==> config.mk <==
export PLATFORM = ihp-sg13g2
export DESIGN_NAME = zbus_cycle_ctrl
export DESIGN_NICKNAME = d
export VERILOG_FILES = /design/src/rtl/zbus_pkg.sv /design/src/rtl/zbus_sync.sv /design/src/rtl/zbus_cycle_ctrl.sv
export SDC_FILE = /design/constraint.sdc
export NUM_CORES = 1
export LEC_CHECK = 0
export BUFFER_PORTS_ARGS = -buffer_cell sg13g2_buf_4
export CELL_PAD_IN_SITES_DETAIL_PLACEMENT = 1
export CELL_PAD_IN_SITES_GLOBAL_PLACEMENT = 1
export CORE_ASPECT_RATIO = 0.9
export CORE_MARGIN = 20
export CORE_UTILIZATION = 46
export DETAILED_ROUTE_END_ITERATION = 6
export GPL_ROUTABILITY_DRIVEN = 0
export GPL_TIMING_DRIVEN = 0
export PLACE_DENSITY_LB_ADDON = 0.15
export SLEW_MARGIN = 20
export SYNTH_ARGS = -nofsm -noshare
export SYNTH_HDL_FRONTEND = slang
export SYNTH_SLANG_ARGS = --single-unit
==> constraint.sdc <==
create_clock -name fclk -period 1.5 [get_ports fclk]
set_input_delay 0.45 -clock fclk [delete_from_list [all_inputs] [get_ports fclk]]
set_output_delay 0.45 -clock fclk [all_outputs]
set_load 0.05 [all_outputs]
==> src/rtl/zbus_pkg.sv <==
// Shared types for the ZX-bus I/O cycle sequencer: the bus-owner encoding,
// the FSM state encoding, and the owner priority resolver.
package zbus_pkg;

  typedef enum logic [1:0] {
    OWN_NONE = 2'd0,
    OWN_INT  = 2'd1,
    OWN_EXT1 = 2'd2,
    OWN_EXT2 = 2'd3
  } owner_t;

  typedef enum logic [2:0] {
    ST_IDLE    = 3'd0,
    ST_SETTLE  = 3'd1,
    ST_ACTIVE  = 3'd2,
    ST_INTA    = 3'd3,
    ST_RECOVER = 3'd4
  } state_t;

  // Internal decoder beats external claims; EXT1 beats EXT2 when both claim.
  function automatic owner_t pick_owner(input logic hit, input logic ge1, input logic ge2);
    owner_t o;
    if (hit)      o = OWN_INT;
    else if (ge1) o = OWN_EXT1;
    else if (ge2) o = OWN_EXT2;
    else          o = OWN_NONE;
    return o;
  endfunction

endpackage

==> src/rtl/zbus_sync.sv <==
// N-stage synchronizer for one asynchronous input. The reset level is a
// parameter so active-low strobes can reset to their idle (high) level.
module zbus_sync #(
  parameter int   STAGES  = 2,
  parameter logic RST_VAL = 1'b0
) (
  input  logic clk,
  input  logic rst,
  input  logic d,
  output logic q
);

  logic [STAGES-1:0] pipe;

  // Shift the raw input through the flop chain; reset to the idle level.
  always_ff @(posedge clk) begin
    if (rst) pipe <= {STAGES{RST_VAL}};
    else     pipe <= {pipe[STAGES-2:0], d};
  end

  assign q = pipe[STAGES-1];

endmodule

==> src/rtl/zbus_cycle_ctrl.sv <==
// Z80 I/O and interrupt-acknowledge cycle sequencer. Synchronizes the raw
// strobes and IORQGE lines, decides the owner of each I/O cycle and emits
// single-cycle begin/end pulses plus the 0xFF bus-drive enable.
//
// Strobe semantics: iord_begin/iowr_begin/inta_begin/iord_end/iowr_end are
// one-cycle pulses with no back-pressure; consumers must accept them in the
// cycle they appear. owner is valid from the begin pulse through the end pulse.
module zbus_cycle_ctrl
  import zbus_pkg::*;
#(
  parameter int SYNC_STAGES = 2,
  parameter int GE_SETTLE   = 2,
  parameter int TIMEOUT     = 255
) (
  input  logic       fclk,
  input  logic       rst,
  input  logic       iorq_n,
  input  logic       rd_n,
  input  logic       wr_n,
  input  logic       m1_n,
  input  logic       iorqge1,
  input  logic       iorqge2,
  input  logic       porthit,
  output logic       iord_begin,
  output logic       iowr_begin,
  output logic       iord_end,
  output logic       iowr_end,
  output logic       inta_begin,
  output logic [1:0] owner,
  output logic       drive_ff,
  output logic       busy,
  output logic       err_timeout,
  output logic [2:0] fsm_state
);

  localparam int         SW     = (GE_SETTLE > 1) ? $clog2(GE_SETTLE) : 1;
  localparam int         WW     = $clog2(SYNC_STAGES + 1);
  localparam logic [7:0] TO_MAX = 8'(TIMEOUT);

  // Synchronized raw pins (still at pin polarity for the strobes).
  logic q_iorq, q_rd, q_wr, q_m1, q_ge1, q_ge2;
  // Active-high internal views.
  logic s_iorq, s_rd, s_wr, s_m1, s_ge1, s_ge2;

  zbus_sync #(.STAGES(SYNC_STAGES), .RST_VAL(1'b1)) u_sync_iorq (.clk(fclk), .rst(rst), .d(iorq_n),  .q(q_iorq));
  zbus_sync #(.STAGES(SYNC_STAGES), .RST_VAL(1'b1)) u_sync_rd   (.clk(fclk), .rst(rst), .d(rd_n),    .q(q_rd));
  zbus_sync #(.STAGES(SYNC_STAGES), .RST_VAL(1'b1)) u_sync_wr   (.clk(fclk), .rst(rst), .d(wr_n),    .q(q_wr));
  zbus_sync #(.STAGES(SYNC_STAGES), .RST_VAL(1'b1)) u_sync_m1   (.clk(fclk), .rst(rst), .d(m1_n),    .q(q_m1));
  zbus_sync #(.STAGES(SYNC_STAGES), .RST_VAL(1'b0)) u_sync_ge1  (.clk(fclk), .rst(rst), .d(iorqge1), .q(q_ge1));
  zbus_sync #(.STAGES(SYNC_STAGES), .RST_VAL(1'b0)) u_sync_ge2  (.clk(fclk), .rst(rst), .d(iorqge2), .q(q_ge2));

  assign s_iorq = ~q_iorq;
  assign s_rd   = ~q_rd;
  assign s_wr   = ~q_wr;
  assign s_m1   = ~q_m1;
  assign s_ge1  = q_ge1;
  assign s_ge2  = q_ge2;

  // State and datapath registers.
  state_t        state, state_n;
  logic [SW-1:0] settle_cnt, settle_n;
  logic          dir_rd, dir_n;
  owner_t        owner_q, owner_n;
  logic [7:0]    tcnt, tcnt_n;
  logic          err_q, err_n;
  logic          iord_begin_n, iowr_begin_n, iord_end_n, iowr_end_n, inta_begin_n;
  logic          drive_n;

  // Arming logic: after reset the synchronizers hold the idle level until
  // they have filled, so a cycle already in progress would look like a fresh
  // one. New cycles are accepted only after the filled pipeline has shown
  // iorq deasserted while idle.
  logic [WW-1:0] warm_cnt;
  logic          warm_done;
  logic          armed;

  assign warm_done = (warm_cnt == WW'(SYNC_STAGES));

  // Track synchronizer fill and arm once a clean idle bus is observed.
  always_ff @(posedge fclk) begin
    if (rst) begin
      warm_cnt <= '0;
      armed    <= 1'b0;
    end else begin
      if (!warm_done) warm_cnt <= warm_cnt + 1'b1;
      if (warm_done && state == ST_IDLE && !s_iorq) armed <= 1'b1;
    end
  end

  // State register and registered outputs.
  always_ff @(posedge fclk) begin
    if (rst) begin
      state       <= ST_IDLE;
      settle_cnt  <= '0;
      dir_rd      <= 1'b0;
      owner_q     <= OWN_NONE;
      tcnt        <= '0;
      err_q       <= 1'b0;
      iord_begin  <= 1'b0;
      iowr_begin  <= 1'b0;
      iord_end    <= 1'b0;
      iowr_end    <= 1'b0;
      inta_begin  <= 1'b0;
      drive_ff    <= 1'b0;
    end else begin
      state       <= state_n;
      settle_cnt  <= settle_n;
      dir_rd      <= dir_n;
      owner_q     <= owner_n;
      tcnt        <= tcnt_n;
      err_q       <= err_n;
      iord_begin  <= iord_begin_n;
      iowr_begin  <= iowr_begin_n;
      iord_end    <= iord_end_n;
      iowr_end    <= iowr_end_n;
      inta_begin  <= inta_begin_n;
      drive_ff    <= drive_n;
    end
  end

  // Next-state, cycle ownership and pulse generation.
  always_comb begin
    state_n      = state;
    settle_n     = settle_cnt;
    dir_n        = dir_rd;
    owner_n      = owner_q;
    tcnt_n       = tcnt;
    err_n        = err_q;
    iord_begin_n = 1'b0;
    iowr_begin_n = 1'b0;
    iord_end_n   = 1'b0;
    iowr_end_n   = 1'b0;
    inta_begin_n = 1'b0;

    case (state)
      ST_IDLE: begin
        if (armed && s_iorq && s_m1) begin
          state_n      = ST_INTA;
          inta_begin_n = 1'b1;
        end else if (armed && s_iorq && !s_m1 && (s_rd || s_wr)) begin
          state_n  = ST_SETTLE;
          settle_n = '0;
        end
      end

      ST_SETTLE: begin
        if (!s_iorq) begin
          // Aborted before ownership was decided: no strobes at all.
          state_n = ST_IDLE;
        end else if (settle_cnt == SW'(GE_SETTLE - 1)) begin
          state_n      = ST_ACTIVE;
          owner_n      = pick_owner(porthit, s_ge1, s_ge2);
          dir_n        = s_rd;
          tcnt_n       = '0;
          iord_begin_n = s_rd;
          iowr_begin_n = !s_rd;
        end else begin
          settle_n = settle_cnt + 1'b1;
        end
      end

      ST_ACTIVE: begin
        // Only the direction latched at begin decides when the cycle ends.
        if (!s_iorq || (dir_rd ? !s_rd : !s_wr)) begin
          state_n    = ST_RECOVER;
          iord_end_n = dir_rd;
          iowr_end_n = !dir_rd;
        end else begin
          if (tcnt != TO_MAX) tcnt_n = tcnt + 8'd1;
          if (tcnt_n == TO_MAX) err_n = 1'b1;
        end
      end

      ST_INTA: begin
        if (!s_iorq || !s_m1) state_n = ST_RECOVER;
      end

      ST_RECOVER: begin
        owner_n = OWN_NONE;
        state_n = ST_IDLE;
      end

      default: begin
        state_n = ST_IDLE;
        owner_n = OWN_NONE;
      end
    endcase

    // Float-bus fill: unclaimed reads and the whole INTA cycle get 0xFF.
    drive_n = ((state_n == ST_ACTIVE) && (owner_n == OWN_NONE) && dir_n) ||
              (state_n == ST_INTA);
  end

  assign owner       = owner_q;
  assign busy        = (state != ST_IDLE);
  assign err_timeout = err_q;
  assign fsm_state   = state;

endmodule

---- Yosys cells after proc, flatten, opt, wreduce, memory -nomap -nowiden ----
Index checks and enable logic that the tools add are counted.
cells by class
  add/subtract/negate cells ............... 3
  $mul .................................... 0
  div/mod/pow operators ................... 0
  magnitude comparators ................... 0
  eq/ne operators ......................... 13
  shifts and indexed selects .............. 0
  muxes and demuxes ....................... 30
  bitwise gates (word level) .............. 9
  reductions and logical operators ........ 25
operator list
  operator                                                          number
  8-bit 2-to-1 mux                                                  6
  3-bit 2-to-1 mux                                                  6
  8-bit one-hot mux with 2 select lines                             1
  3-bit by 2-bit == test with 1-bit output (second input constant)  4
  3-bit one-hot mux with 4 select lines                             1
  2-bit 2-to-1 mux                                                  5
  1-bit 2-to-1 mux                                                  9
  1-bit NOT                                                         9
  8-bit by 1-bit adder with 8-bit output (second input constant)    1
  8-bit == test (second input constant)                             1
  1-bit logical AND                                                 8
  2-bit inequality test (second input constant)                     4
  8-bit inequality test (second input constant)                     1
  4-bit AND reduction                                               2
  3-bit OR reduction                                                2
  1-bit logical OR                                                  4
  2-bit one-hot mux with 2 select lines                             1
  2-bit nonzero test                                                2
  4-bit OR reduction                                                1
  3-bit by 1-bit == test with 1-bit output (second input constant)  1
  3-bit zero test                                                   1
  3-bit AND reduction                                               1
  3-bit nonzero test                                                1
  2-bit by 1-bit adder with 2-bit output (second input constant)    1
  other kinds (7)                                                   7
word-level totals
  register bits ........................... 37
  latch bits .............................. 0
  RAM bits ................................ 0
  ROM bits ................................ 0
  input port bits ......................... 9
  output and inout port bits .............. 13
  logic and storage cells ................. 100
  memories ................................ 0

---- Depth between registers and ports, before layout ----
Gate-level depths: netlist of run 1.
  word-level depth ........................ 11
  gate-level depth with buffers ........... 7
  gate-level depth less buffers ........... 5

---- Cells and area by module ----
From an unflattened synthesis of run 1, not the netlist that was laid out.
unflattened totals
  cells, all modules ...................... 169
  area total of the unflattened synthesis .. 3062.5 um^2
by module, submodules not included
  module           instances  cells each  area each (um^2)  seq. area each (um^2)
  zbus_cycle_ctrl  1          139         2322.2            1224.7
  zbus_sync        6          5           123.4             98.0

---- Worst setup path after synthesis of run 1 ----
Ideal clock, no wire load.
  path type ............................... register to register
  from .................................... reg state[1] (netlist: fsm_state[1])
  to ...................................... reg tcnt[4]
  setup time .............................. 0.124 ns
  data arrival time ....................... 1.183 ns
  required time ........................... 1.376 ns
  path slack .............................. 0.194 ns
  stages on the path, launching flop included .. 6
  path through ............................ dfrbpq_1 > nand2b_1 > nor4_2 > mux2_2 > a22oi_1 > nor2_1
on the way
  cells in the longest elaborated chain, start to end .. 3
ends and longest elaborated chain
  item                                                                                                         line                    RTL
  from (decl)                                                                                                  zbus_cycle_ctrl.sv:60   state_t state, state_n;
  from (signal assigned)                                                                                       zbus_cycle_ctrl.sv:106  state <= state_n;
  3-bit by 2-bit == test with 1-bit output / 3-bit by 1-bit == test with 1-bit output (equally long branches)  zbus_cycle_ctrl.sv:135  case (state)
  2-bit inequality test (no line) / 2-bit nonzero test (equally long branches)                                 --
  4-bit AND reduction (no line)                                                                                --
  to (signal assigned)                                                                                         zbus_cycle_ctrl.sv:110  tcnt <= tcnt_n;
  to (decl)                                                                                                    zbus_cycle_ctrl.sv:64   logic [7:0] tcnt, tcnt_n;
Parallel ways exist; a longest one is shown, timed or not.
A chain may end at the register's enable or synchronous reset.

---- Final worst setup path of run 1 ----
  from .................................... reg state[2] (netlist: fsm_state[2])
  to ...................................... out busy
on the way
  cells in the longest elaborated chain, start to end .. 1
ends and longest elaborated chain
  item                line                    RTL
  3-bit nonzero test  zbus_cycle_ctrl.sv:195  assign busy = (state != ST_IDLE);
  to (decl)           zbus_cycle_ctrl.sv:31   output logic busy,
No other way between the ends.

==> results of run 1 <==
==> per-layer routing <==
layer,GRT usage,up-vias,part of all wire
Metal3,0.0831,22,0.43
Metal5,0,-,0.0014
Metal2,0.155,590,0.56
Metal4,0,2,0.011
Metal1,-,730,-
==> timing repair <==
action | in CTS | in global routing
setup endpoints to repair | 7 | 8
hold endpoints to repair | 0 | 0
setup buffers | 1 | 0
resized for setup | 0 | 3
pin swaps | 1 | 2
==> state kept, by name, indices dropped and copies added (netlist names) <==
signal and cells:
u_sync_wr.pipe 2, iord_end 1, armed 1, owner 2
fsm_state 3, dir_rd 1, tcnt 8, u_sync_iorq.pipe 2
iowr_begin 1, inta_begin 1, warm_cnt 2, iord_begin 1
drive_ff 1, iowr_end 1, err_timeout 1, settle_cnt 1
u_sync_ge1.pipe 2, u_sync_ge2.pipe 2, u_sync_m1.pipe 2, u_sync_rd.pipe 2
==> synth_stat cells, types with 2 or more instances <==
| master | count |
|---|---|
| sg13g2_nor2_1 | 14 |
| sg13g2_dfrbpq_1 | 37 |
| sg13g2_or2_1 | 11 |
| sg13g2_nor3_1 | 12 |
| sg13g2_a21oi_1 | 8 |
| sg13g2_nand4_1 | 6 |
| sg13g2_nand2b_1 | 5 |
| sg13g2_inv_1 | 5 |
| sg13g2_or3_1 | 2 |
| sg13g2_mux2_2 | 5 |
| sg13g2_nand3_1 | 2 |
| sg13g2_and2_1 | 4 |
| sg13g2_nor4_1 | 3 |
| sg13g2_a22oi_1 | 7 |
| sg13g2_nand2_1 | 8 |
| sg13g2_o21ai_1 | 13 |
| sg13g2_buf_2 | 3 |
| sg13g2_buf_1 | 5 |
| sg13g2_nor2b_1 | 8 |
==> stage by stage <==
stage          hold WS (ps)  power (mW)  std cells  utilization
2_1_floorplan           246        1.41        204            -
3_3_place_gp            250        1.43        224        0.589
6_report                259        1.88        246        0.626
4_1_cts                 259        1.88        246        0.625
3_5_place_dp            253        1.44        233        0.600
5_1_grt                 266        1.94        246        0.626
==> worst min-delay path by stage <==
stage                               to  depth (start not counted)                from
floorplan           u_sync_ge1.pipe[1]                          1  u_sync_ge1.pipe[0]
global placement    u_sync_ge1.pipe[1]                          1  u_sync_ge1.pipe[0]
detailed placement  u_sync_ge2.pipe[1]                          1  u_sync_ge2.pipe[0]
CTS                 u_sync_ge1.pipe[1]                          1  u_sync_ge1.pipe[0]
global route        u_sync_ge2.pipe[1]                          1  u_sync_ge2.pipe[0]
finish              u_sync_ge1.pipe[1]                          1  u_sync_ge1.pipe[0]
==> worst reg2reg max path, stage delays in order, from the launching register on <==
cell             delay, ps
sg13g2_dfrbpq_1        180
sg13g2_buf_2            70
sg13g2_buf_1           150
sg13g2_nand4_1         260
sg13g2_or3_1           290
sg13g2_nand2_1          90
sg13g2_nand4_1         150
sg13g2_o21ai_1          60
==> cell type report <==
cell class | instances | area [um2] | share of cell area
clock buffers | 9 | 131 | 0.0338
plain buffers | 9 | 87.1 | 0.0226
inverters | 5 | 27.2 | 0.00705
tie cells | 37 | 269 | 0.0695
clock inverters | 3 | 16.3 | 0.00423
flip-flops and latches | 37 | 1810 | 0.469
multi-input cells | 116 | 1150 | 0.298
repair buffers | 30 | 368 | 0.0954
==> cells by family (layout without fill, tap and decap cells) <==
| group | Yosys count | after routing |
|---|---|---|
| simple gates | 81 | 81 |
| mux | 6 | 6 |
| other cells | 1 | 37 |
| flops | 37 | 37 |
| compound gates | 28 | 28 |
| xor+xnor | 1 | 1 |
| buf+inv | 14 | 56 |
==> power groups by stage <==
stage / clock network (mW) / registers [mW] / logic [mW]
2_1_floorplan: 0 / 1.37 / 0.0419
3_3_place_gp: 0 / 1.37 / 0.0600
3_5_place_dp: 0 / 1.37 / 0.0668
4_1_cts: 0.462 / 1.36 / 0.0673
5_1_grt: 0.506 / 1.36 / 0.0774
6_report: 0.454 / 1.36 / 0.0687
==> insert_results.sql, run 1 <==
INSERT INTO impl_metrics (metric_group, metric, value, unit) VALUES
('run_status', 'run_status', 'finished, final reports clean', ''),
('critical_path', 'critical_path.cell_chain', 'buf_2 > or2_1 > nand2b_1 > buf_4', ''),
('power', 'p_sw_frac', '0.148', ''),
('routing', 'dr_total_vias', '1344', ''),
('critical_path', 'reg2regPathDepth', '7', ''),
('floorplanning', 'initial_core_util', '0.500', ''),
('critical_path', 'worst_ep_arrival_time', '1000', 'ps'),
('synthesis', 'syn_avg_cell_area', '18.4', 'um2'),
('power', 'p_int', '1.60', 'mW'),
('sta', 'period_share', '0.966', ''),
('synthesis', 'synth_cell_type_count', '29', ''),
('place', 'dpl_worst_slack', '-143', 'ps'),
('clock_network', 'cts_tree', 'done', ''),
('synthesis', 'synth.area.mux_share', '0.0382', ''),
('floorplanning', 'top_level_ports', '22', ''),
('synthesis', 'yosysWarningCount', '1', ''),
('grt', 'antenna_violations_before_repair', '0', ''),
('critical_path', 'crit_path_max_fanout', '8', ''),
('routing', 'drt_drc_violations_left', '0', ''),
('critical_path', 'cpLargestDelayFamily', 'simple AND/OR/NAND/NOR gates', ''),
('clock_network', 'insertion_delay', '230', 'ps'),
('sta', 'min_period', '1450', 'ps'),
('floorplanning', 'fp.dieH', '118', 'um'),
('power', 'power_per_cell_area', '487', 'nW/um2'),
('routing', 'detail-route-antenna-nets', '0', ''),
('floorplanning', 'num_tap_cells', '0', ''),
('synthesis', 'top_cells_by_area_synth', 'sg13g2_dfrbpq_1 59%, sg13g2_o21ai_1 3.8%, sg13g2_nor3_1 3.5%', ''),
('routing', 'route.detailed.wl_per_inst', '23.4', 'um'),
('sta', 'worst-slew-pin-transition', '257', 'ps'),
('layout', 'nFillCells', '404', ''),
('hold_path', 'timing.hold.worst.class', 'reg2reg', ''),
('critical_path', 'endpoint_of_the_most_critical_register_to_register_path', 'err_timeout', ''),
('clock_network', 'clockRootBuffer', 'sg13g2_buf_4', ''),
('synthesis', 'synth_comb_area_leader', 'simple AND/OR/NAND/NOR gates', ''),
('critical_path', 'worstSetupStartpointType', 'flop', ''),
('synthesis', 'syn_area', '3080', 'um2'),
('critical_path', 'critical_path_buf_inv_count', '2', ''),
('synthesis', 'postSynth.topFlopCell', 'sg13g2_dfrbpq_1', ''),
('floorplanning', 'die_area', '14900', 'um2'),
('layout', 'finalNetCount', '254', ''),
('grt', 'via_count_of_the_first_global_routing_pass', '1420', ''),
('place', 'place_area', '3700', 'um2'),
('synthesis', 'netlist.top_cell.by_area', 'sg13g2_dfrbpq_1', ''),
('floorplanning', 'design.core.area', '6170', 'um2'),
('synthesis', 'synth_compound_gate_area_share', '0.0864', ''),
('grt', 'grt_max_degree', '9', ''),
('layout', 'drive_above_1_share', '0.175', ''),
('routing', 'drt_iter0_drc', '64', ''),
('place', 'numPortBuffers', '20', ''),
('place', 'dpl.hpwl', '4370', 'um'),
('sta', 'drv_fanout', '0', ''),
('clock_network', 'ctsHoldBuffers', '0', ''),
('critical_path', 'crit_type', 'reg2out', ''),
('critical_path', 'critical_path_start', 'fsm_state[2]', ''),
('flow_run', 'drv.max_cap_violation_count', '0', ''),
('sta', 'rsz0062_at_grt', 'no', ''),
('power', 'p_seq_frac', '0.722', ''),
('critical_path', 'required', '1050', 'ps'),
('grt', 'gr-usage-all-layers', '0.0573', ''),
('sta', 'max_slew_violation_total_from_the_final_report', '0', ''),
('clock_network', 'tritoncts_num_sinks', '37', ''),
('sta', 'finalClockSkew', '6.62', 'ps'),
('synthesis', 'synth_largest_type_area_fraction', '0.588', ''),
('power', 'worst_ir_drop_on_vdd', '5.37', 'mV'),
('routing', 'wl_metal4', '63', 'um'),
('routing', 'drt_first_pass_iters', '4', ''),
('synthesis', 'synthesis.instances', '168', ''),
('critical_path', 'worst_setup_path_endpoint', 'busy', ''),
('sta', 'totalNegativeSetupSlack', '0', 'ps'),
('power', 'combinational_power_share', '0.037', ''),
('sta', 'maximum_clock_frequency', '0.690', 'GHz');
(Power assumes the default switching activity.)
==> run 2, diff against run 1 <==
--- a/config.mk
+++ b/config.mk
@@ -15,6 +15,7 @@
 export GPL_ROUTABILITY_DRIVEN = 0
 export GPL_TIMING_DRIVEN = 0
 export PLACE_DENSITY_LB_ADDON = 0.15
+export REMOVE_ABC_BUFFERS = 1
 export SLEW_MARGIN = 20
 export SYNTH_ARGS = -nofsm -noshare
 export SYNTH_HDL_FRONTEND = slang
==> insert_results.sql, run 2 (synthesized netlist as in run 1, its figures left out) <==
INSERT INTO impl_metrics (metric_group, metric, value, unit) VALUES
('power', 'clkPwrFrac', '0.238', ''),
('hold_path', 'timing.hold.worst.class', 'reg2reg', ''),
('critical_path', 'reg2regPathDepth', '6', ''),
('flow_run', 'drv.max_cap_violation_count', '0', ''),
('layout', 'diodes', '0', ''),
('sta', 'drv_fanout', '0', ''),
('routing', 'route.detailed.wl_per_inst', '22.3', 'um'),
('routing', 'drt-vias-per-instance', '5.50', ''),
('layout', 'area_growth_syn_to_layout', '23.4', '%'),
('clock_network', 'clockRootBuffer', 'sg13g2_buf_4', ''),
('power', 'cellLeakagePower', '141', 'nW'),
('floorplanning', 'top_level_ports', '22', ''),
('layout', 'mostFrequentLayoutCells', '37 x sg13g2_dfrbpq_1, 37 x sg13g2_tiehi, 30 x sg13g2_buf_4', ''),
('floorplanning', 'rows', '19', ''),
('clock_network', 'worst_setup_hold_path_clk_slew', '40', 'ps'),
('place', 'place_area', '3650', 'um2'),
('sta', 'maximum_clock_frequency', '0.724', 'GHz'),
('clock_network', 'cts_setup_buffers', '0', ''),
('hold_path', 'worst_hold_path.num_cells', '1', ''),
('power', 'p_int', '1.60', 'mW'),
('clock_network', 'cts_tree', 'done', ''),
('layout', 'drive_above_1_share', '0.163', ''),
('critical_path', 'required', '1050', 'ps'),
('grt', 'via_count_of_the_first_global_routing_pass', '1421', ''),
('sta', 'hold_viol_final', '0', ''),
('sta', 'timing.slew.headroom', '0.900', ''),
('sta', 'totalNegativeSetupSlack', '0', 'ps'),
('routing', 'dr_total_vias', '1321', ''),
('critical_path', 'worstSetupStartpointType', 'flop', ''),
('grt', 'gr-usage-all-layers', '0.0548', ''),
('place', 'dpl.hpwl', '4130', 'um'),
('grt', 'globalRoute.totalOverflow', '0', ''),
('sta', 'worst-slew-pin-transition', '250', 'ps'),
('sta', 'timing.final.setup_violations', '0', ''),
('clock_network', 'tritoncts_num_sinks', '37', ''),
('critical_path', 'crit_path_end_kind', 'output pin', ''),
('power', 'netSwitchingPower', '0.266', 'mW'),
('routing', 'postRouteWirelength', '5340', 'um'),
('routing', 'drt_first_pass_iters', '4', ''),
('floorplanning', 'die_area', '14900', 'um2'),
('clock_network', 'htree_num_levels', '3', ''),
('power', 'p_seq_frac', '0.727', ''),
('sta', 'max_slew_violation_total_from_the_final_report', '0', ''),
('critical_path', 'worst_ep_arrival_time', '930', 'ps'),
('routing', 'routed-wl-metal3', '2160', 'um'),
('critical_path', 'crit_path_max_fanout', '8', ''),
('grt', 'grt_max_degree', '9', ''),
('clock_network', 'insertion_delay', '220', 'ps'),
('critical_path', 'crit_type', 'reg2out', ''),
('place', 'dpl_worst_slack', '2.73', 'ps'),
('clock_network', 'cts_max_path_buffers', '2', ''),
('sta', 'period_share', '0.920', ''),
('sta', 'finalClockSkew', '5.86', 'ps'),
('power', 'p_sw_frac', '0.142', ''),
('sta', 'setup_slack', '119', 'ps'),
('sta', 'rsz0062_at_grt', 'no', ''),
('routing', 'drt_drc_violations_left', '0', ''),
('place', 'numPortBuffers', '21', ''),
('floorplanning', 'initial_core_util', '0.500', ''),
('layout', 'largest_register_ffs', '8', ''),
('power', 'combinational_power_share', '0.035', ''),
('routing', 'metal2Wirelength', '2990', 'um'),
('routing', 'detail-route-antenna-nets', '0', ''),
('power', 'worst_ir_drop_on_vdd', '4.26', 'mV'),
('floorplanning', 'num_tap_cells', '0', ''),
('power', 'report.power.total', '1.87', 'mW'),
('clock_network', 'cts_inserted_buffers', '9', ''),
('floorplanning', 'design.core.area', '6170', 'um2'),
('layout', 'finalNetCount', '248', ''),
('sta', 'min_period', '1380', 'ps'),
('run_status', 'run_status', 'finished, final reports clean', ''),
('power', 'power_per_cell_area', '491', 'nW/um2'),
('layout', 'regMostFlops', 'tcnt', ''),
('layout', 'layout.cell_area.non_filler', '3800', 'um2'),
('grt', 'antenna_violations_before_repair', '0', ''),
('floorplanning', 'die_w', '126', 'um'),
('grt', 'grt_pass1_wl', '8940', 'um'),
('routing', 'drt_iter0_drc', '52', ''),
('floorplanning', 'fp.dieH', '118', 'um'),
('routing', 'wl_metal4', '167', 'um');
==> run 2: cell count changes in the layout (fill, tap and decap cells not counted), sizes merged <==
cell	change
buf	-6
==> run 2: worst paths after layout <==
check,startpoint,to,slack (ps)
worst max-delay path,fsm_state[2],busy,120
worst min-delay path,u_sync_ge1.pipe[0],u_sync_ge1.pipe[1],260
worst max register to register,dir_rd,tcnt[1],190
worst min register to register,u_sync_ge1.pipe[0],u_sync_ge1.pipe[1],260
==> run 2: metal layers <==
layer,track usage,up-vias,share of wire
Metal5,0,-,0.0054
Metal2,0.147,566,0.56
Metal3,0.0797,34,0.40
Metal4,0.000949,4,0.031
Metal1,-,717,-
==> run 2: metrics by stage <==
| stage | hold slack [ps] | utilization | instances |
|---|---|---|---|
| floorplan | 243 | - | 195 |
| finish | 265 | 0.617 | 240 |
| CTS | 267 | 0.615 | 240 |
| global route | 280 | 0.617 | 240 |
| detailed placement | 254 | 0.592 | 228 |
| global placement | 250 | 0.577 | 216 |
==> run 2: final cells by class <==
class	instances	area, um2
Clock inverter	3	16.3
Fill cell	407	2370
Multi-Input combinational cell	116	1160
Timing Repair Buffer	33	394
Tie cell	37	269
Sequential cell	37	1810
Clock buffer	9	131
Inverter	5	27.2
==> run 2: power by group through the flow <==
stage / sequential (mW) / clock (mW) / combinational [mW]
2_1_floorplan: 1.37 / 0 / 0.0333
3_3_place_gp: 1.37 / 0 / 0.0551
3_5_place_dp: 1.37 / 0 / 0.0641
4_1_cts: 1.36 / 0.467 / 0.0644
5_1_grt: 1.36 / 0.500 / 0.0752
6_report: 1.36 / 0.444 / 0.0657
==> run 2: critical path, cell delays in order, from the launching register on <==
cell and delay [ps]:
sg13g2_dfrbpq_1 180, sg13g2_buf_2 110, sg13g2_or2_1 150, sg13g2_nand2b_2 140
sg13g2_buf_4 120
==> run 2: repair_timing <==
item / in CTS / in global routing
hold buffers: 0 / 0
gates resized for setup: 0 / 2
endpoints found under the setup margin: 0 / 1
